--- config.mk ---
export PLATFORM = asap7
export DESIGN_NAME = axis_chunk_scheduler_flat
export DESIGN_NICKNAME = d
export VERILOG_FILES = /design/src/rtl/axis_chunk_scheduler_pkg.sv /design/src/rtl/axis_chunk_scheduler_if.sv /design/src/rtl/axis_chunk_scheduler_size_calc.sv /design/src/rtl/axis_chunk_scheduler.sv /design/src/flat_wrapper.sv
export SDC_FILE = /design/constraint.sdc
export NUM_CORES = 1
export LEC_CHECK = 0
export ABC_AREA = 1
export BUFFER_PORTS_ARGS = -buffer_cell BUFx2_ASAP7_75t_R
export CAP_MARGIN = 20
export CORE_AREA = 1 1 17.3 17.5
export CORNER = WC
export DETAILED_ROUTE_END_ITERATION = 7
export DIE_AREA = 0 0 18.3 18.5
export PLACE_DENSITY_LB_ADDON = 0.1
export RECOVER_POWER = 25
export SYNTH_ARGS = -nofsm -noshare
export SYNTH_HDL_FRONTEND = slang
export SYNTH_SLANG_ARGS = --single-unit
--- constraint.sdc ---
# times in ps, capacitances in fF
create_clock -name aclk -period 610 [get_ports aclk]
set_input_delay 30.5 -clock aclk [delete_from_list [all_inputs] [get_ports aclk]]
set_output_delay 30.5 -clock aclk [all_outputs]
set_load 2 [all_outputs]
--- src/rtl/axis_chunk_scheduler_pkg.sv ---
// rtl/axis_chunk_scheduler_pkg.sv - shared types, defaults and helpers for the chunk scheduler
package axis_chunk_scheduler_pkg;

  typedef enum logic [1:0] {
    ST_IDLE  = 2'd0,
    ST_CALC  = 2'd1,
    ST_ISSUE = 2'd2,
    ST_DATA  = 2'd3
  } sched_state_t;

  localparam int BOUNDARY_BYTES_DEF = 4096;

  // ceil(log2(value)); constant-foldable so it can size localparams
  function automatic int clog2_int(input int value);
    int result;
    int v;
    result = 0;
    v = value - 1;
    while (v > 0) begin
      result = result + 1;
      v = v >> 1;
    end
    return result;
  endfunction

endpackage

--- src/rtl/axis_chunk_scheduler_if.sv ---
// rtl/axis_chunk_scheduler_if.sv - descriptor, crossbar address and data stream bundle
interface axis_chunk_scheduler_if #(
  parameter int DATA_WIDTH = 32,
  parameter int ADDR_WIDTH = 32,
  parameter int STRB_WIDTH = 4
);

  logic                  s_cmd_valid;
  logic                  s_cmd_ready;
  logic                  s_cmd_rnw;
  logic [ADDR_WIDTH-1:0] s_cmd_addr;
  logic [ADDR_WIDTH-1:0] s_cmd_bytes;

  logic                  m_avalid;
  logic                  m_aready;
  logic                  m_arnw;
  logic [ADDR_WIDTH-1:0] m_aaddr;
  logic [ADDR_WIDTH-1:0] m_abytes;

  logic                  s_wvalid;
  logic                  s_wready;
  logic [DATA_WIDTH-1:0] s_wdata;
  logic [STRB_WIDTH-1:0] s_wstrb;
  logic                  s_wlast;

  logic                  m_wvalid;
  logic                  m_wready;
  logic [DATA_WIDTH-1:0] m_wdata;
  logic [STRB_WIDTH-1:0] m_wstrb;
  logic                  m_wlast;

  logic                  m_rvalid;
  logic                  m_rready;
  logic [DATA_WIDTH-1:0] m_rdata;
  logic                  m_rlast;

  logic                  s_rvalid;
  logic                  s_rready;
  logic [DATA_WIDTH-1:0] s_rdata;
  logic                  s_rlast;

  logic                  busy;
  logic                  done;
  logic                  err;

  // scheduler view
  modport slave (
    input  s_cmd_valid, s_cmd_rnw, s_cmd_addr, s_cmd_bytes,
    output s_cmd_ready,
    output m_avalid, m_arnw, m_aaddr, m_abytes,
    input  m_aready,
    input  s_wvalid, s_wdata, s_wstrb, s_wlast,
    output s_wready,
    output m_wvalid, m_wdata, m_wstrb, m_wlast,
    input  m_wready,
    input  m_rvalid, m_rdata, m_rlast,
    output m_rready,
    output s_rvalid, s_rdata, s_rlast,
    input  s_rready,
    output busy, done, err
  );

  // requester plus crossbar view
  modport master (
    output s_cmd_valid, s_cmd_rnw, s_cmd_addr, s_cmd_bytes,
    input  s_cmd_ready,
    input  m_avalid, m_arnw, m_aaddr, m_abytes,
    output m_aready,
    output s_wvalid, s_wdata, s_wstrb, s_wlast,
    input  s_wready,
    input  m_wvalid, m_wdata, m_wstrb, m_wlast,
    output m_wready,
    output m_rvalid, m_rdata, m_rlast,
    input  m_rready,
    input  s_rvalid, s_rdata, s_rlast,
    output s_rready,
    input  busy, done, err
  );

endinterface

--- src/rtl/axis_chunk_scheduler_size_calc.sv ---
// rtl/axis_chunk_scheduler_size_calc.sv - min-of-three chunk sizer
module axis_chunk_size_calc
  import axis_chunk_scheduler_pkg::*;
#(
  parameter int ADDR_WIDTH      = 32,
  parameter int STRB_WIDTH      = 4,
  parameter int MAX_CHUNK_BYTES = 256,
  parameter int BOUNDARY_BYTES  = BOUNDARY_BYTES_DEF,
  parameter int BEAT_W          = 7
) (
  input  logic [ADDR_WIDTH-1:0] addr,
  input  logic [ADDR_WIDTH-1:0] remaining,
  output logic [ADDR_WIDTH-1:0] chunk,
  output logic [BEAT_W-1:0]     beats
);

  localparam logic [ADDR_WIDTH-1:0] MAX_C    = ADDR_WIDTH'(MAX_CHUNK_BYTES);
  localparam logic [ADDR_WIDTH-1:0] BOUND    = ADDR_WIDTH'(BOUNDARY_BYTES);
  localparam logic [ADDR_WIDTH-1:0] OFS_MASK = ADDR_WIDTH'(BOUNDARY_BYTES - 1);
  localparam int                    SHIFT    = clog2_int(STRB_WIDTH);

  logic [ADDR_WIDTH-1:0] to_bound;
  logic [ADDR_WIDTH-1:0] c_min;

  // smallest of remaining bytes, max chunk and bytes left before the boundary
  always_comb begin
    to_bound = BOUND - (addr & OFS_MASK);
    c_min    = remaining;
    if (MAX_C < c_min) begin
      c_min = MAX_C;
    end
    if (to_bound < c_min) begin
      c_min = to_bound;
    end
    chunk = c_min;
    beats = BEAT_W'(c_min >> SHIFT);
  end

endmodule

--- src/rtl/axis_chunk_scheduler.sv ---
// rtl/axis_chunk_scheduler.sv - splits descriptors into boundary-safe chunks and gates streams
module axis_chunk_scheduler
  import axis_chunk_scheduler_pkg::*;
#(
  parameter int DATA_WIDTH      = 32,
  parameter int ADDR_WIDTH      = 32,
  parameter int STRB_WIDTH      = 4,
  parameter int MAX_CHUNK_BYTES = 256,
  parameter int BOUNDARY_BYTES  = BOUNDARY_BYTES_DEF
) (
  input  logic                  aclk,
  input  logic                  resetn,
  axis_chunk_scheduler_if.slave bus
);

  localparam int BEATS_MAX = MAX_CHUNK_BYTES / STRB_WIDTH;
  localparam int BEAT_W    = clog2_int(BEATS_MAX) + 1;

  sched_state_t state_q, state_d;

  logic [ADDR_WIDTH-1:0] addr_q;
  logic [ADDR_WIDTH-1:0] rem_q;
  logic [ADDR_WIDTH-1:0] chunk_q;
  logic [BEAT_W-1:0]     beats_q;
  logic [BEAT_W-1:0]     beat_cnt_q;
  logic                  rnw_q;
  logic                  busy_q;
  logic                  done_q;
  logic                  err_q;

  logic [ADDR_WIDTH-1:0] calc_chunk;
  logic [BEAT_W-1:0]     calc_beats;

  logic in_data;
  logic cmd_fire;
  logic beat_fire;
  logic chunk_final;
  logic last_chunk;
  logic desc_final;
  logic err_event;

  axis_chunk_size_calc #(
    .ADDR_WIDTH      (ADDR_WIDTH),
    .STRB_WIDTH      (STRB_WIDTH),
    .MAX_CHUNK_BYTES (MAX_CHUNK_BYTES),
    .BOUNDARY_BYTES  (BOUNDARY_BYTES),
    .BEAT_W          (BEAT_W)
  ) u_size_calc (
    .addr      (addr_q),
    .remaining (rem_q),
    .chunk     (calc_chunk),
    .beats     (calc_beats)
  );

  // a beat is forwarded only in DATA and only on the descriptor's direction
  assign in_data     = (state_q == ST_DATA);
  assign cmd_fire    = bus.s_cmd_valid && (state_q == ST_IDLE);
  assign beat_fire   = in_data && (rnw_q ? (bus.s_wvalid && bus.m_wready)
                                         : (bus.m_rvalid && bus.s_rready));
  assign chunk_final = (beat_cnt_q == beats_q - BEAT_W'(1));
  assign last_chunk  = (rem_q == chunk_q);
  assign desc_final  = chunk_final && last_chunk;
  assign err_event   = rnw_q ? (bus.s_wlast != desc_final) : (bus.m_rlast != chunk_final);

  // state register
  always_ff @(posedge aclk) begin
    if (!resetn) begin
      state_q <= ST_IDLE;
    end else begin
      state_q <= state_d;
    end
  end

  // next-state logic
  always_comb begin
    state_d = state_q;
    case (state_q)
      ST_IDLE: begin
        if (cmd_fire && (bus.s_cmd_bytes != '0)) begin
          state_d = ST_CALC;
        end
      end
      ST_CALC: state_d = ST_ISSUE;
      ST_ISSUE: begin
        if (bus.m_aready) begin
          state_d = ST_DATA;
        end
      end
      ST_DATA: begin
        if (beat_fire && chunk_final) begin
          state_d = last_chunk ? ST_IDLE : ST_CALC;
        end
      end
      default: state_d = ST_IDLE;
    endcase
  end

  // descriptor progress, beat counter and status flags
  always_ff @(posedge aclk) begin
    if (!resetn) begin
      addr_q     <= '0;
      rem_q      <= '0;
      chunk_q    <= '0;
      beats_q    <= '0;
      beat_cnt_q <= '0;
      rnw_q      <= 1'b0;
      busy_q     <= 1'b0;
      done_q     <= 1'b0;
      err_q      <= 1'b0;
    end else begin
      done_q <= 1'b0;
      case (state_q)
        ST_IDLE: begin
          if (cmd_fire) begin
            addr_q <= bus.s_cmd_addr;
            rem_q  <= bus.s_cmd_bytes;
            rnw_q  <= bus.s_cmd_rnw;
            busy_q <= (bus.s_cmd_bytes != '0);
            done_q <= (bus.s_cmd_bytes == '0);
          end
        end
        ST_CALC: begin
          chunk_q    <= calc_chunk;
          beats_q    <= calc_beats;
          beat_cnt_q <= '0;
        end
        ST_DATA: begin
          if (beat_fire) begin
            if (chunk_final) begin
              beat_cnt_q <= '0;
              addr_q     <= addr_q + chunk_q;
              rem_q      <= rem_q - chunk_q;
              if (last_chunk) begin
                done_q <= 1'b1;
                busy_q <= 1'b0;
              end
            end else begin
              beat_cnt_q <= beat_cnt_q + BEAT_W'(1);
            end
          end
        end
        default: ;
      endcase
      if (beat_fire && err_event) begin
        err_q <= 1'b1;
      end
    end
  end

  // address request, stream gating and regenerated last flags
  always_comb begin
    bus.s_cmd_ready = (state_q == ST_IDLE);
    bus.m_avalid    = (state_q == ST_ISSUE);
    bus.m_arnw      = rnw_q;
    bus.m_aaddr     = addr_q;
    bus.m_abytes    = chunk_q;

    bus.m_wvalid    = bus.s_wvalid && in_data && rnw_q;
    bus.s_wready    = bus.m_wready && in_data && rnw_q;
    bus.m_wdata     = DATA_WIDTH'(bus.s_wdata);
    bus.m_wstrb     = bus.s_wstrb;
    bus.m_wlast     = in_data && rnw_q && chunk_final;

    bus.s_rvalid    = bus.m_rvalid && in_data && !rnw_q;
    bus.m_rready    = bus.s_rready && in_data && !rnw_q;
    bus.s_rdata     = DATA_WIDTH'(bus.m_rdata);
    bus.s_rlast     = in_data && !rnw_q && desc_final;

    bus.busy        = busy_q;
    bus.done        = done_q;
    bus.err         = err_q;
  end

endmodule

--- src/flat_wrapper.sv ---
// flat-port wrapper written by rule: the top's interface ports become plain ports
module axis_chunk_scheduler_flat import axis_chunk_scheduler_pkg::*;
#(
  parameter int DATA_WIDTH      = 32,
  parameter int ADDR_WIDTH      = 32,
  parameter int STRB_WIDTH      = 4,
  parameter int MAX_CHUNK_BYTES = 256,
  parameter int BOUNDARY_BYTES  = BOUNDARY_BYTES_DEF
)
  (aclk, resetn, bus_s_cmd_valid, bus_s_cmd_rnw, bus_s_cmd_addr, bus_s_cmd_bytes, bus_s_cmd_ready, bus_m_avalid, bus_m_arnw, bus_m_aaddr, bus_m_abytes, bus_m_aready, bus_s_wvalid, bus_s_wdata, bus_s_wstrb, bus_s_wlast, bus_s_wready, bus_m_wvalid, bus_m_wdata, bus_m_wstrb, bus_m_wlast, bus_m_wready, bus_m_rvalid, bus_m_rdata, bus_m_rlast, bus_m_rready, bus_s_rvalid, bus_s_rdata, bus_s_rlast, bus_s_rready, bus_busy, bus_done, bus_err);
  axis_chunk_scheduler_if #(.DATA_WIDTH(DATA_WIDTH), .ADDR_WIDTH(ADDR_WIDTH), .STRB_WIDTH(STRB_WIDTH)) bus_i ();
  input  logic aclk;
  input  logic resetn;
  input wire logic [$bits(bus_i.s_cmd_valid)-1:0] bus_s_cmd_valid;
  input wire logic [$bits(bus_i.s_cmd_rnw)-1:0] bus_s_cmd_rnw;
  input wire logic [$bits(bus_i.s_cmd_addr)-1:0] bus_s_cmd_addr;
  input wire logic [$bits(bus_i.s_cmd_bytes)-1:0] bus_s_cmd_bytes;
  output wire logic [$bits(bus_i.s_cmd_ready)-1:0] bus_s_cmd_ready;
  output wire logic [$bits(bus_i.m_avalid)-1:0] bus_m_avalid;
  output wire logic [$bits(bus_i.m_arnw)-1:0] bus_m_arnw;
  output wire logic [$bits(bus_i.m_aaddr)-1:0] bus_m_aaddr;
  output wire logic [$bits(bus_i.m_abytes)-1:0] bus_m_abytes;
  input wire logic [$bits(bus_i.m_aready)-1:0] bus_m_aready;
  input wire logic [$bits(bus_i.s_wvalid)-1:0] bus_s_wvalid;
  input wire logic [$bits(bus_i.s_wdata)-1:0] bus_s_wdata;
  input wire logic [$bits(bus_i.s_wstrb)-1:0] bus_s_wstrb;
  input wire logic [$bits(bus_i.s_wlast)-1:0] bus_s_wlast;
  output wire logic [$bits(bus_i.s_wready)-1:0] bus_s_wready;
  output wire logic [$bits(bus_i.m_wvalid)-1:0] bus_m_wvalid;
  output wire logic [$bits(bus_i.m_wdata)-1:0] bus_m_wdata;
  output wire logic [$bits(bus_i.m_wstrb)-1:0] bus_m_wstrb;
  output wire logic [$bits(bus_i.m_wlast)-1:0] bus_m_wlast;
  input wire logic [$bits(bus_i.m_wready)-1:0] bus_m_wready;
  input wire logic [$bits(bus_i.m_rvalid)-1:0] bus_m_rvalid;
  input wire logic [$bits(bus_i.m_rdata)-1:0] bus_m_rdata;
  input wire logic [$bits(bus_i.m_rlast)-1:0] bus_m_rlast;
  output wire logic [$bits(bus_i.m_rready)-1:0] bus_m_rready;
  output wire logic [$bits(bus_i.s_rvalid)-1:0] bus_s_rvalid;
  output wire logic [$bits(bus_i.s_rdata)-1:0] bus_s_rdata;
  output wire logic [$bits(bus_i.s_rlast)-1:0] bus_s_rlast;
  input wire logic [$bits(bus_i.s_rready)-1:0] bus_s_rready;
  output wire logic [$bits(bus_i.busy)-1:0] bus_busy;
  output wire logic [$bits(bus_i.done)-1:0] bus_done;
  output wire logic [$bits(bus_i.err)-1:0] bus_err;
  assign bus_i.s_cmd_valid = bus_s_cmd_valid;
  assign bus_i.s_cmd_rnw = bus_s_cmd_rnw;
  assign bus_i.s_cmd_addr = bus_s_cmd_addr;
  assign bus_i.s_cmd_bytes = bus_s_cmd_bytes;
  assign bus_s_cmd_ready = bus_i.s_cmd_ready;
  assign bus_m_avalid = bus_i.m_avalid;
  assign bus_m_arnw = bus_i.m_arnw;
  assign bus_m_aaddr = bus_i.m_aaddr;
  assign bus_m_abytes = bus_i.m_abytes;
  assign bus_i.m_aready = bus_m_aready;
  assign bus_i.s_wvalid = bus_s_wvalid;
  assign bus_i.s_wdata = bus_s_wdata;
  assign bus_i.s_wstrb = bus_s_wstrb;
  assign bus_i.s_wlast = bus_s_wlast;
  assign bus_s_wready = bus_i.s_wready;
  assign bus_m_wvalid = bus_i.m_wvalid;
  assign bus_m_wdata = bus_i.m_wdata;
  assign bus_m_wstrb = bus_i.m_wstrb;
  assign bus_m_wlast = bus_i.m_wlast;
  assign bus_i.m_wready = bus_m_wready;
  assign bus_i.m_rvalid = bus_m_rvalid;
  assign bus_i.m_rdata = bus_m_rdata;
  assign bus_i.m_rlast = bus_m_rlast;
  assign bus_m_rready = bus_i.m_rready;
  assign bus_s_rvalid = bus_i.s_rvalid;
  assign bus_s_rdata = bus_i.s_rdata;
  assign bus_s_rlast = bus_i.s_rlast;
  assign bus_i.s_rready = bus_s_rready;
  assign bus_busy = bus_i.busy;
  assign bus_done = bus_i.done;
  assign bus_err = bus_i.err;
  axis_chunk_scheduler #(.DATA_WIDTH(DATA_WIDTH), .ADDR_WIDTH(ADDR_WIDTH), .STRB_WIDTH(STRB_WIDTH), .MAX_CHUNK_BYTES(MAX_CHUNK_BYTES), .BOUNDARY_BYTES(BOUNDARY_BYTES)) u_core (.aclk(aclk), .resetn(resetn), .bus(bus_i));
endmodule
# ---- Word level (Yosys, flattened, before mapping)
# Cells that the tools add are included.
dict set report classes {
  add_sub_neg 5
  order_cmp 2
  eq_ne 14
  muxes 30
  reduce_logical 31
}
# operator count
set ops {}
lappend ops {{32-bit two-way mux} 8}
lappend ops {{32-bit case mux with 2 select lines} 2}
lappend ops {{32-bit adder} 1}
lappend ops {{32-bit == test} 1}
lappend ops {{32-bit logical NOT} 1}
lappend ops {{32-bit < comparator} 1}
lappend ops {{9-bit by 32-bit < comparator with 1-bit output, first input constant} 1}
lappend ops {{32-bit nonzero test} 1}
lappend ops {{32-bit subtractor} 1}
lappend ops {{1-bit logical AND} 20}
lappend ops {{7-bit two-way mux} 2}
lappend ops {{7-bit case mux with 2 select lines} 1}
lappend ops {{13-bit by 12-bit subtractor with 14-bit output, first input constant} 1}
lappend ops {{1-bit two-way mux} 11}
lappend ops {{2-bit inequality test, second input constant} 4}
lappend ops {{2-bit case mux with 4 select lines} 1}
lappend ops {{7-bit by 1-bit adder with 7-bit output, second input constant} 1}
lappend ops {{7-bit == test} 1}
lappend ops {{7-bit by 1-bit subtractor with 7-bit output, second input constant} 1}
lappend ops {{2-bit two-way mux} 3}
lappend ops {{2-bit by 1-bit inequality test with 1-bit output, second input constant} 3}
lappend ops {{5-bit AND reduction} 1}
lappend ops {{2-bit == test, second input constant} 2}
lappend ops {{1-bit case mux with 2 select lines} 2}
lappend ops {{other kinds (8)} 11}
dict set report word_totals {
  ff_bits 116
  in_bits 143
  out_inout_bits 144
  word_cells 92
}

# ---- Logic depth before layout (Yosys ltp)
# Gate-level depths: netlist of run 1.
dict set report depth {
  word_depth 6
  ltp_mapped 15
  depth_no_buf 14
}

# ---- By module
# Synthesis of run 1 repeated with hierarchy kept, for this count alone.
dict set report unflattened {
  cells_unflattened 1920
  hier_area_um2 200.665
}
# module n_inst cells_each area_each_um2
set modules_own_cells {}
lappend modules_own_cells {axis_chunk_scheduler 1 1719 181.842}
lappend modules_own_cells {axis_chunk_size_calc 1 201 18.823}

# ---- Least setup slack after synthesis of run 1
# OpenSTA, ideal clock, no wires.
dict set report synth_timing {
  path_kind {register -> register}
  startpoint {register u_core.addr_q[1] (netlist: u_core.bus.m_aaddr[1])}
  endpoint {register u_core.addr_q[26] (netlist: u_core.bus.m_aaddr[26])}
  arrival_ps 548.8
  required_time_ps 580.1
  path_slack_ps 31.3
  stages_incl_launch_ff 15
  path_cell_list {DFFHQNx1 > BUFx3 > INVx1 > FAx1 > INVx1 > AOI211x1 > NOR2x1 > OR2x2 > AO21x1 > BUFx3 > NAND3x1 > INVx1 > AO21x1 > AO21x1 > AOI21x1}
}
dict set report synth_between {
  elab_chain_len 4
}
# item line
set synth_lines {}
lappend synth_lines {{start: declaration} axis_chunk_scheduler.sv:21} ;# logic [ADDR_WIDTH-1:0] addr_q;
lappend synth_lines {{start signal: assignment} axis_chunk_scheduler.sv:115} ;# addr_q <= bus.s_cmd_addr;
lappend synth_lines {{start signal: assignment} axis_chunk_scheduler.sv:131} ;# addr_q <= addr_q + chunk_q;
lappend synth_lines {{32-bit adder} axis_chunk_scheduler.sv:131}
lappend synth_lines {{32-bit two-way mux} axis_chunk_scheduler.sv:129} ;# if (chunk_final) begin
lappend synth_lines {{32-bit two-way mux} axis_chunk_scheduler.sv:128} ;# if (beat_fire) begin
lappend synth_lines {{32-bit case mux with 2 select lines} axis_chunk_scheduler.sv:112} ;# case (state_q)
# No other way between the ends. The select of a mux whose other input is x is not followed.
# A chain may end at the register's enable or synchronous reset.

# ---- Final worst setup path of run 1
dict set report layout_timing {
  startpoint {register u_core.beats_q[1]}
  endpoint {output port bus_s_rlast}
}
dict set report layout_between {
  elab_chain_len 4
}
# item line
set layout_lines {}
lappend layout_lines {{start: declaration} axis_chunk_scheduler.sv:24} ;# logic [BEAT_W-1:0] beats_q;
lappend layout_lines {{start signal: assignment} axis_chunk_scheduler.sv:124} ;# beats_q <= calc_beats;
lappend layout_lines {{7-bit by 1-bit subtractor with 7-bit output} axis_chunk_scheduler.sv:60} ;# assign chunk_final = (beat_cnt_q == beats_q - BEAT_W'(1));
lappend layout_lines {{7-bit == test} axis_chunk_scheduler.sv:60}
lappend layout_lines {{1-bit logical AND} axis_chunk_scheduler.sv:62} ;# assign desc_final = chunk_final && last_chunk;
lappend layout_lines {{1-bit logical AND} axis_chunk_scheduler.sv:167} ;# bus.s_rlast = in_data && !rnw_q && desc_final;
lappend layout_lines {{end: declaration} flat_wrapper.sv:40} ;# output wire logic [$bits(bus_i.s_rlast)-1:0] bus_s_rlast;
# No other way between the ends.

==> flow_summary.toml, run 1 <==
[synth]
syn_area_um2 = 130
synthesis.area_per_instance_um2 = 0.109
synth-seq-area-share_pct = 19.3
post_synth_num_cell_types = 47
postSynthCellCount = 1193
synth_top_flop_cell = "DFFHQNx1_ASAP7_75t_R"
top_cells_by_count_synth = "NAND2x1_ASAP7_75t_R (132), BUFx2_ASAP7_75t_R (126), INVx1_ASAP7_75t_R (122)"
top_cell_type_by_total_area_after_synthesis = "DFFHQNx1_ASAP7_75t_R"
synthMostInstantiatedCell = "NAND2x1_ASAP7_75t_R"
synth-warning-count = 1
asyncSetResetFlopFracSynth_pct = 0
yosys_register_bits = 86
post_synth_main_area_contributors = "DFFHQNx1_ASAP7_75t_R (19%), NAND2x1_ASAP7_75t_R (8.9%), OA21x2_ASAP7_75t_R (7.7%)"
netlist.area_leader.share_pct = 19.3

[grt]
number_of_global_route_vias_before_repair = 9548
global_route.overflow_total = 0
global_route.usage.total_pct = 11.1
grt_pass1_wl_mm = 4.87
pin_count_of_the_biggest_net_entering_global_routing = 66

[finish]
antenna_cells_inserted = 0
layout-drive-gt1-share_pct = 40.7
layout.cells.non_filler = 1468
synthToLayoutAreaGrowth_pct = 12.5
fillCellCount = 1554
final_nets = 1489

[worst_setup_path]
max_stage_delay_ps = 121
crit_arrival_ps = 566
timing.critical_path.fanout_max = 5
setup.worst_path.end_class = "primary output"
worst_setup_path_startpoint = "u_core.beats_q[1]"
crit_slowest_cell = "DFFHQNx2_ASAP7_75t_R"
timing.critical_path.from_type = "flip-flop"
rr_startpoint = "u_core.beats_q[0]"
critical_path_buf_inv_count = 4
worst-endpoint-required_ps = 580
crit_chain = "AND3x4 -> XOR2x1 -> XOR2x2 -> INVx2 -> NAND3x2 -> NOR2x2 -> BUFx6f -> INVx1 -> NOR2x1 -> AND3x1 -> BUFx3"
timing.setup.critical_path_class = "flip-flop to primary output"
worst_path_dominant_cell_family = "simple AND/OR/NAND/NOR gates"

[clock_network]
tritoncts = "done"
clkLatencyLatePin_ps = 98
tritoncts_num_sinks = 86
worst_setup_hold_path_clk_slew_ps = 43
cts-root-buf = "BUFx4_ASAP7_75t_R"
cts_made_buffers = 9
cts-htree-levels = 3
cts.path.max_buffers = 2

[placed_design]
routabilityCongestion = 0.594
place_inst = 1384
port_buffers = 127
hpwl_mm = 2.47
place_ws_ps = 19.2

[routing]
drt-wirelength-per-cell_um = 2.15
detail_route.iter0.violations = 157
residual_drc_count = 0
drt_pre_antenna_iters = 4
route.vias.total = 10400
wl_m4_um = 231
m2Wirelength_mm = 1.25
m3WireLength_mm = 1.55
detail_route.wirelength_mm = 3.16
via_per_inst = 7.06
postRouteAntennaNets = 0

[pwr]
power_frac_seq_pct = 24.2
share_comb_of_total_power_pct = 63.1
total_leakage_power_nw = 1850
internal_power_w = 0.000446
vdd.ir_drop.worst_v = 0.00231
net-switching-power_w = 0.000348
pwr_density_cell_mw_per_mm2 = 5440
p_sw_share_pct = 43.7
power_frac_clock_pct = 12.7

[sta]
finalCritPeriodShare_pct = 97.7
slew_violations = 0
final.setup_skew_ps = 7.55
setup_ws_ps = 14.0
timing.fmax_mhz = 1680
setup-violations-final = 0
grt_setup_unrepaired = "yes"
worst_pin_slew_ps = 197
post-route-min-period_ps = 596
max_slew_margin_pct = 38.4
timing.final.hold_violations = 0

[floorplanning]
start_util_pct = 49.4
dieArea_um2 = 339
ioPinCount = 287
die_h_um = 18.5
core.rowCount = 60
core-area_um2 = 263
die_width_um = 18.3

[hold_path]
holdCritPathClass = "input port to flip-flop"
hold_path.startpoint = "bus_s_cmd_addr[26]"

[status]
run_status = "completed"

[run]
number_of_maximum_capacitance_violations = 0
## layout by cell type, fill, tap and decap left out, types with 3 or more instances in the layout
cell type             instances
INVx2_ASAP7_75t_R            11
BUFx6f_ASAP7_75t_R           11
INVx3_ASAP7_75t_R             5
AO21x1_ASAP7_75t_R           61
OA21x2_ASAP7_75t_R           98
TIELOx1_ASAP7_75t_R          23
AOI211x1_ASAP7_75t_R          3
OR3x1_ASAP7_75t_R            13
AND5x1_ASAP7_75t_R            7
AOI21x1_ASAP7_75t_R          67
BUFx2_ASAP7_75t_R           246
NAND2x1_ASAP7_75t_R         132
NAND3x2_ASAP7_75t_R           3
XOR2x2_ASAP7_75t_R           44
AND3x1_ASAP7_75t_R           60
AND2x2_ASAP7_75t_R           55
OR2x2_ASAP7_75t_R             4
NOR3x1_ASAP7_75t_R           11
AND4x1_ASAP7_75t_R            6
OAI21x1_ASAP7_75t_R          75
DFFHQNx1_ASAP7_75t_R         84
OR4x1_ASAP7_75t_R             7
BUFx4_ASAP7_75t_R             9
NAND2x2_ASAP7_75t_R          11
INVx1_ASAP7_75t_R           118
NAND3x1_ASAP7_75t_R          10
XNOR2x2_ASAP7_75t_R          13
AO22x1_ASAP7_75t_R            5
OA211x2_ASAP7_75t_R           4
BUFx3_ASAP7_75t_R            11
NOR2x1_ASAP7_75t_R          107
## worst min-delay path: cells and delay by family
| family | cells | cell delay [ps] |
|---|---|---|
| AND/OR/NAND/NOR | 3 | 59 |
| buffers and inverters | 1 | 24 |
| AO/OA/AOI/OAI | 1 | 14 |
## routing by layer
layer	share of wire, %	track usage, %
M7	0	0
M4	7.3	2.44
M6	0.13	0.344
M5	3.7	2.86
M2	40	25.5
M3	49	23.0
## metrics by stage
stage / hold WS (ps) / TNS [ps] / utilization [%] / power [W] / area, um2
finish: 4.51 / 0 / 55.5 / 0.000796 / 146
global route: 1.11 / -10.2 / 55.5 / 0.000825 / 146
CTS: 1.16 / 0 / 54.8 / 0.000786 / 144
detailed placement: 61.0 / 0 / 52.4 / 0.000681 / 138
global placement: 61.0 / 0 / 52.4 / 0.000680 / 138
floorplan: 47.6 / 0 / - / 0.000616 / 131
## registers in the layout, indices dropped and copies added (netlist names)
register / count
u_core.beat_cnt_q: 7
u_core.beats_q: 6
u_core.bus.busy: 1
u_core.bus.done: 1
u_core.bus.err: 1
u_core.bus.m_aaddr: 32
u_core.bus.m_abytes: 3
u_core.bus.m_arnw: 1
u_core.rem_q: 32
u_core.state_q: 2
## area by class of cell
cell class | count | area (um2) | share of cell area (%)
Clock buffer | 14 | 2.06 | 1.41
Clock inverter | 1 | 0.0729 | 0.0499
Inverter | 135 | 6.30 | 4.31
Multi-Input combinational cell | 820 | 87.1 | 59.6
Sequential cell | 86 | 25.1 | 17.2
Tap cell | 120 | 3.50 | 2.39
Tie cell | 23 | 1.01 | 0.688
Timing Repair Buffer | 269 | 21.1 | 14.4
## path summary, 6_finish.rpt
path	to	cells after the start	slack, ps
worst max-delay path	bus_s_rlast	11	14
worst min-delay path	u_core.bus.m_aaddr[26]	5	5
worst max register to register	u_core.rem_q[22]	14	14
worst min register to register	u_core.bus.err	1	80
## cell families (layout without fill, tap and decap cells)
kind of cell / after synthesis / count (layout) / share of synthesized area (%)
buf+inv: 286 / 419 / 13.9
fa+ha+maj: 4 / 4 / 0.516
compound gates: 322 / 322 / 26.7
flops: 86 / 86 / 19.3
xor+xnor: 58 / 58 / 7.17
simple gates: 436 / 436 / 32.3
other cells: 1 / 23 / 0.0336
## power groups by stage
stage          Combinational [W]  Sequential, W  Clock (W)
2_1_floorplan           0.000422       0.000194          0
3_3_place_gp            0.000481       0.000199          0
3_5_place_dp            0.000482       0.000199          0
4_1_cts                 0.000491       0.000193   0.000102
5_1_grt                 0.000525       0.000194   0.000105
6_report                0.000502       0.000193   0.000101
## timing repair
item	4_1_cts	5_1_grt
endpoints found under the setup margin	1	47
pin swaps	4	14
hold buffers	46	0
resized for setup	4	23
hold endpoints to repair	45	0
setup buffers	8	16
No activity file was read; power rests on OpenSTA's default activity.
==> run 2, diff against run 1 <==
Settings changed: CORE_AREA 1 1 17.3 17.5 to 1 1 22 13.8, DIE_AREA 0 0 18.3 18.5 to 0 0 23 14.8, SETUP_SLACK_MARGIN set to 30.0.
==> run 2 against run 1 <==
Maximum frequency shrank 1.1%. Count of clock-buffer cells in the layout shrank 2. Worst hold slack gained 3.0 ps. Power grew 11%. Sequential power is essentially flat. Cell area grew 7.8%. Final cell count grew 4.0%. Core utilization grew 3.8 points. Flip-flop and latch count is the same. Largest power group unchanged. Global-route usage grew 1.5 points.
==> flow_summary.toml, run 2 (synthesized netlist as in run 1, its figures left out) <==
[status]
run_status = "completed"

[routing]
via_per_inst = 7.21
detail_route.iter0.violations = 135
drt_pre_antenna_iters = 4
route.vias.total = 11000
drt-wirelength-per-cell_um = 2.38
m3WireLength_mm = 1.45
detail_route.wirelength_mm = 3.63
residual_drc_count = 0
postRouteAntennaNets = 0
m2Wirelength_mm = 1.56
wl_m4_um = 444

[floorplanning]
die_h_um = 14.8
die_width_um = 23
core.rowCount = 47
dieArea_um2 = 340
core-area_um2 = 266
ioPinCount = 287
start_util_pct = 48.9

[pwr]
total_leakage_power_nw = 2150
vdd.ir_drop.worst_v = 0.00231
pwr_density_cell_mw_per_mm2 = 5610

[placed_design]
routabilityCongestion = 0.608
postPlaceCellArea_um2 = 140
port_buffers = 127
place_inst = 1390
hpwl_mm = 2.77

[sta]
setup-violations-final = 0
timing.final.hold_violations = 0
finalCritPeriodShare_pct = 98.8
max_slew_margin_pct = 30.7
timing.fmax_mhz = 1660
grt_setup_unrepaired = "yes"
post-route-min-period_ps = 603
final.setup_skew_ps = 8.08
worst_pin_slew_ps = 222
slew_violations = 0
setup_total_negative_slack_ps = 0

[finish]
synthToLayoutAreaGrowth_pct = 21.3
final_nets = 1573
antenna_cells_inserted = 0
most_common_library_cell_in_the_layout_ignoring_fill_and_taps = "BUFx2_ASAP7_75t_R"
layout.cells.non_filler = 1527
layout-drive-gt1-share_pct = 45.4
design_area_um2 = 158
layout_common_cells = "BUFx2_ASAP7_75t_R (287), NAND2x1_ASAP7_75t_R (123), INVx1_ASAP7_75t_R (115), NOR2x1_ASAP7_75t_R (104), OA21x2_ASAP7_75t_R (98)"

[worst_setup_path]
setup.worst_path.end_class = "primary output"
crit_arrival_ps = 572
timing.critical_path.from_type = "flip-flop"
timing.setup.critical_path_class = "flip-flop to primary output"
worst-endpoint-required_ps = 580
timing.critical_path.fanout_max = 4

[grt]
global_route.usage.total_pct = 12.6
number_of_global_route_vias_before_repair = 9562
grt_pass1_wl_mm = 5.25
pin_count_of_the_biggest_net_entering_global_routing = 41
global_route.overflow_total = 0

[clock_network]
tritoncts_num_sinks = 86
cts-htree-levels = 3
tritoncts = "done"
cts.path.max_buffers = 2
cts_made_buffers = 9
clkLatencyLatePin_ps = 104
cts-root-buf = "BUFx4_ASAP7_75t_R"
worst_setup_hold_path_clk_slew_ps = 46

[hold_path]
holdCritPathClass = "input port to flip-flop"

[run]
number_of_maximum_capacitance_violations = 0
run 2: cell types whose count changed in the layout (fill, tap and decap cells not counted), moves of 8 or more:
cell and delta:
BUFx2_ASAP7_75t_R +41, NAND2x1_ASAP7_75t_R -9, BUFx3_ASAP7_75t_R +8, BUFx6f_ASAP7_75t_R +9, NAND2x2_ASAP7_75t_R +9, BUFx12f_ASAP7_75t_R +21
run 2: final timing paths:
| kind | from | to | slack, ps | cells after the start |
|---|---|---|---|---|
| setup / recovery | u_core.beats_q[0] | bus_s_rlast | 7 | 10 |
| hold / removal | bus_s_cmd_bytes[27] | u_core.rem_q[27] | 7 | 5 |
| setup reg to reg | u_core.beats_q[1] | u_core.rem_q[21] | 15 | 15 |
| hold reg to reg | u_core.bus.err | u_core.bus.err | 80 | 1 |
run 2: per-layer routing:
metal	vias to the layer above	global-route usage, %	share of wire, %
M1	4231	-	-
M2	5790	33.5	43
M7	-	0	0
M3	721	20.8	40
M5	70	2.57	3.4
M4	194	3.71	12
M6	0	1.79	1.3
run 2: report_power, final:
| part | switching [W] | leakage [nW] | internal [W] |
|---|---|---|---|
| registers | 0.0000241 | 231 | 0.000168 |
| logic | 0.000303 | 1870 | 0.000279 |
| clock network | 0.0000527 | 44.9 | 0.0000548 |
run 2: layout make-up:
| type | count | area [um2] |
|---|---|---|
| fillers | 1534 | 108 |
| well taps | 94 | 2.74 |
| multi-input cells | 820 | 88.2 |
| clock buffers | 12 | 2.00 |
| repair buffers | 350 | 31.5 |
| repair inverters | 3 | 0.379 |
| tie cells | 23 | 1.01 |
| clock inverters | 4 | 0.365 |
| flip-flops and latches | 86 | 25.1 |
| inverters | 135 | 6.39 |
run 2: metrics by stage:
step	hold WS (ps)	utilization (%)	total power, W	worst slack (ps)
finish	7.47	59.3	0.000885	7.30
global route	0.0914	59.3	0.000916	-15.7
CTS	0.778	56.5	0.000834	4.17
detailed placement	61.0	52.5	0.000694	21.2
global placement	61.0	52.5	0.000693	30.5
floorplan	47.6	-	0.000616	31.3
run 2: repair_timing:
item                                   in CTS  in global routing
gates resized for setup                    45                 81
setup endpoints to repair                  35                 82
endpoints found under the hold margin      47                  8
setup buffers                              23                 27
gates cloned                                7                  6
hold buffers                               50                  8
pin swaps                                  14                 59
run 2: critical path: stages, from the launching register on:
cell                  delay (ps)
DFFHQNx1_ASAP7_75t_R         112
BUFx3_ASAP7_75t_R             45
BUFx6f_ASAP7_75t_R            26
XOR2x2_ASAP7_75t_R            44
INVx2_ASAP7_75t_R             15
AND3x1_ASAP7_75t_R            38
AND5x1_ASAP7_75t_R            61
NAND3x1_ASAP7_75t_R           24
NOR2x1_ASAP7_75t_R            23
AND3x1_ASAP7_75t_R            46
BUFx3_ASAP7_75t_R             34
==> run 3, diff against run 2 <==
==> constraint.sdc (replaced) <==
# times in ps, capacitances in fF
create_clock -name aclk -period 610 [get_ports aclk]
set_input_delay 30.5 -clock aclk [delete_from_list [all_inputs] [get_ports aclk]]
set_output_delay 30.5 -clock aclk [all_outputs]
set_load 10 [all_outputs]
==> run 3 against run 2 <==
Critical path depth rose by 4. Via count fell by 0.88%. Combinational power barely moved. Global-route usage rose by 0.11 points. Highest routed layer unchanged.
==> flow_summary.toml, run 3 (synthesized netlist as in run 1, its figures left out) <==
[worst_setup_path]
worst-endpoint-required_ps = 691
setup.worst_path.end_class = "flip-flop"
reg2reg_to = "u_core.bus.m_aaddr[24]"
crit_arrival_ps = 689
worst-r2r-setup-slack_ps = 2
rr_startpoint = "u_core.beats_q[4]"
timing.critical_path.fanout_max = 5
timing.setup.critical_path_class = "flip-flop to flip-flop"
timing.critical_path.from_type = "flip-flop"
worst_r2r_path_depth = 14

[finish]
area.sequential_um2 = 25.1
multi_input_area_um2 = 87.3
fillCellCount = 1558
layout_common_cells = "BUFx2_ASAP7_75t_R (265), NAND2x1_ASAP7_75t_R (129), INVx1_ASAP7_75t_R (112), NOR2x1_ASAP7_75t_R (105), OA21x2_ASAP7_75t_R (98)"
synthToLayoutAreaGrowth_pct = 16.6
final_nets = 1533
post-route-util_pct = 57.0
antenna_cells_inserted = 0
most_common_library_cell_in_the_layout_ignoring_fill_and_taps = "BUFx2_ASAP7_75t_R"
layout-drive-gt1-share_pct = 43.2

[hold_path]
hold_path.startpoint = "bus_s_cmd_bytes[11]"
min_to = "u_core.rem_q[11]"
holdCritPathClass = "input port to flip-flop"
holdPathStages = 5

[sta]
final.setup_skew_ps = 7.99
worst_pin_slew_ps = 209
slew_violations = 0
timing.fmax_mhz = 1640
timing.final.hold_violations = 0
finalCritPeriodShare_pct = 99.7
setup-violations-final = 0
max_slew_margin_pct = 34.5
setup_ws_ps = 1.58
post-route-min-period_ps = 608
grt_setup_unrepaired = "yes"

[routing]
residual_drc_count = 0
drt_pre_antenna_iters = 3
via_per_inst = 7.34
detail_route.iter0.violations = 175
postRouteAntennaNets = 0
drt-wirelength-per-cell_um = 2.45
detail_route.wirelength_mm = 3.64
route.vias.total = 10900

[clock_network]
worst_setup_hold_path_clk_slew_ps = 46
cts-root-buf = "BUFx4_ASAP7_75t_R"
cts-htree-levels = 3
tritoncts = "done"
clkLatencyLatePin_ps = 103
cts.path.max_buffers = 2
cts_made_buffers = 9
tritoncts_num_sinks = 86

[pwr]
total_leakage_power_nw = 2010
vdd.ir_drop.worst_v = 0.00262
pwr_density_cell_mw_per_mm2 = 5900

[floorplanning]
core-area_um2 = 266
die_width_um = 23
core.rowCount = 47
dieArea_um2 = 340
die_h_um = 14.8
start_util_pct = 48.9
ioPinCount = 287

[grt]
global_route.overflow_total = 0
grt_pass1_wl_mm = 5.30
number_of_global_route_vias_before_repair = 9511
global_route.usage.total_pct = 12.7
pin_count_of_the_biggest_net_entering_global_routing = 88

[run]
number_of_maximum_capacitance_violations = 0

[placed_design]
hpwl_mm = 2.72
routabilityCongestion = 0.581
place_ws_ps = 10.7
port_buffers = 127

[status]
run_status = "completed"
run 3: cell count changes in the layout (fill, tap and decap cells not counted), sizes merged:
cell | before | now
BUF | 362 | 324
NAND2 | 143 | 144
INV | 142 | 139
run 3: final cells by class:
class,instances,area share [%]
timing repair buffer,311,17.4
tie,23,0.664
multi-input combinational,821,57.6
tap,94,1.81
clock inverter,3,0.192
sequential,86,16.6
timing repair inverter,1,0.0385
clock buffer,13,1.55
inverter,135,4.24
run 3: worst max-delay path: stages, from the launching register on:
cell,delay [ps]
DFFHQNx1_ASAP7_75t_R,120
INVx2_ASAP7_75t_R,50
BUFx6f_ASAP7_75t_R,41
AND3x1_ASAP7_75t_R,42
AOI21x1_ASAP7_75t_R,19
NAND3x1_ASAP7_75t_R,37
NOR2x2_ASAP7_75t_R,25
BUFx3_ASAP7_75t_R,33
NAND2x2_ASAP7_75t_R,29
NAND2x2_ASAP7_75t_R,44
BUFx6f_ASAP7_75t_R,41
INVx2_ASAP7_75t_R,23
AO21x1_ASAP7_75t_R,34
OAI21x1_ASAP7_75t_R,18
NOR2x1_ASAP7_75t_R,25
run 3: layer usage:
metal | up-vias | GRT usage (%) | wire, um | share of wire [%]
M7 | - | 0 | 0 | 0
M6 | 0 | 1.35 | 36 | 0.99
M5 | 60 | 2.49 | 120 | 3.3
M4 | 199 | 4.12 | 449 | 12
M3 | 709 | 20.9 | 1440 | 40
M2 | 5784 | 33.8 | 1590 | 44
M1 | 4157 | - | - | -
run 3: metrics by stage:
stage | cells | instance area [um2] | power [W] | TNS (ps) | hold slack (ps)
after floorplan | 1215 | 131 | 0.000679 | 0 | 47.6
after global placement | 1357 | 137 | 0.000728 | 0 | 61.2
after detailed placement | 1357 | 137 | 0.000728 | 0 | 61.2
after CTS | 1462 | 148 | 0.000871 | 0 | 0.901
after global routing | 1487 | 152 | 0.000924 | -143 | 0.443
final | 1487 | 152 | 0.000895 | 0 | 6.18
run 3: where the power goes:
part           switching (W)  leakage [nW]  internal (W)  total [W]
logic               0.000333          1730      0.000249   0.000583
clock network      0.0000530          51.4     0.0000640   0.000117
registers          0.0000261           231      0.000168   0.000194
total               0.000412          2010      0.000481   0.000895
run 3: repair_timing:
action / in CTS / in global routing
gates resized for setup: 40 / 29
hold endpoints to repair: 50 / 5
setup endpoints to repair: 78 / 80
cloned: 7 / 2
hold buffers: 53 / 5
pin swaps: 12 / 9
setup buffers: 29 / 19
run 3: how the worst max path moves through the flow:
stage,from,to,slack [ps],cells after the start
detailed placement,u_core.beats_q[1],u_core.rem_q[18],11,12
global placement,u_core.beats_q[1],u_core.rem_q[18],15,12
finish,u_core.beats_q[4],u_core.bus.m_aaddr[24],2,14
global route,u_core.beats_q[1],u_core.bus.m_aaddr[24],-14,14
CTS,u_core.beats_q[1],bus_s_rlast,5,11
floorplan,u_core.bus.m_abytes[0],u_core.rem_q[20],32,12
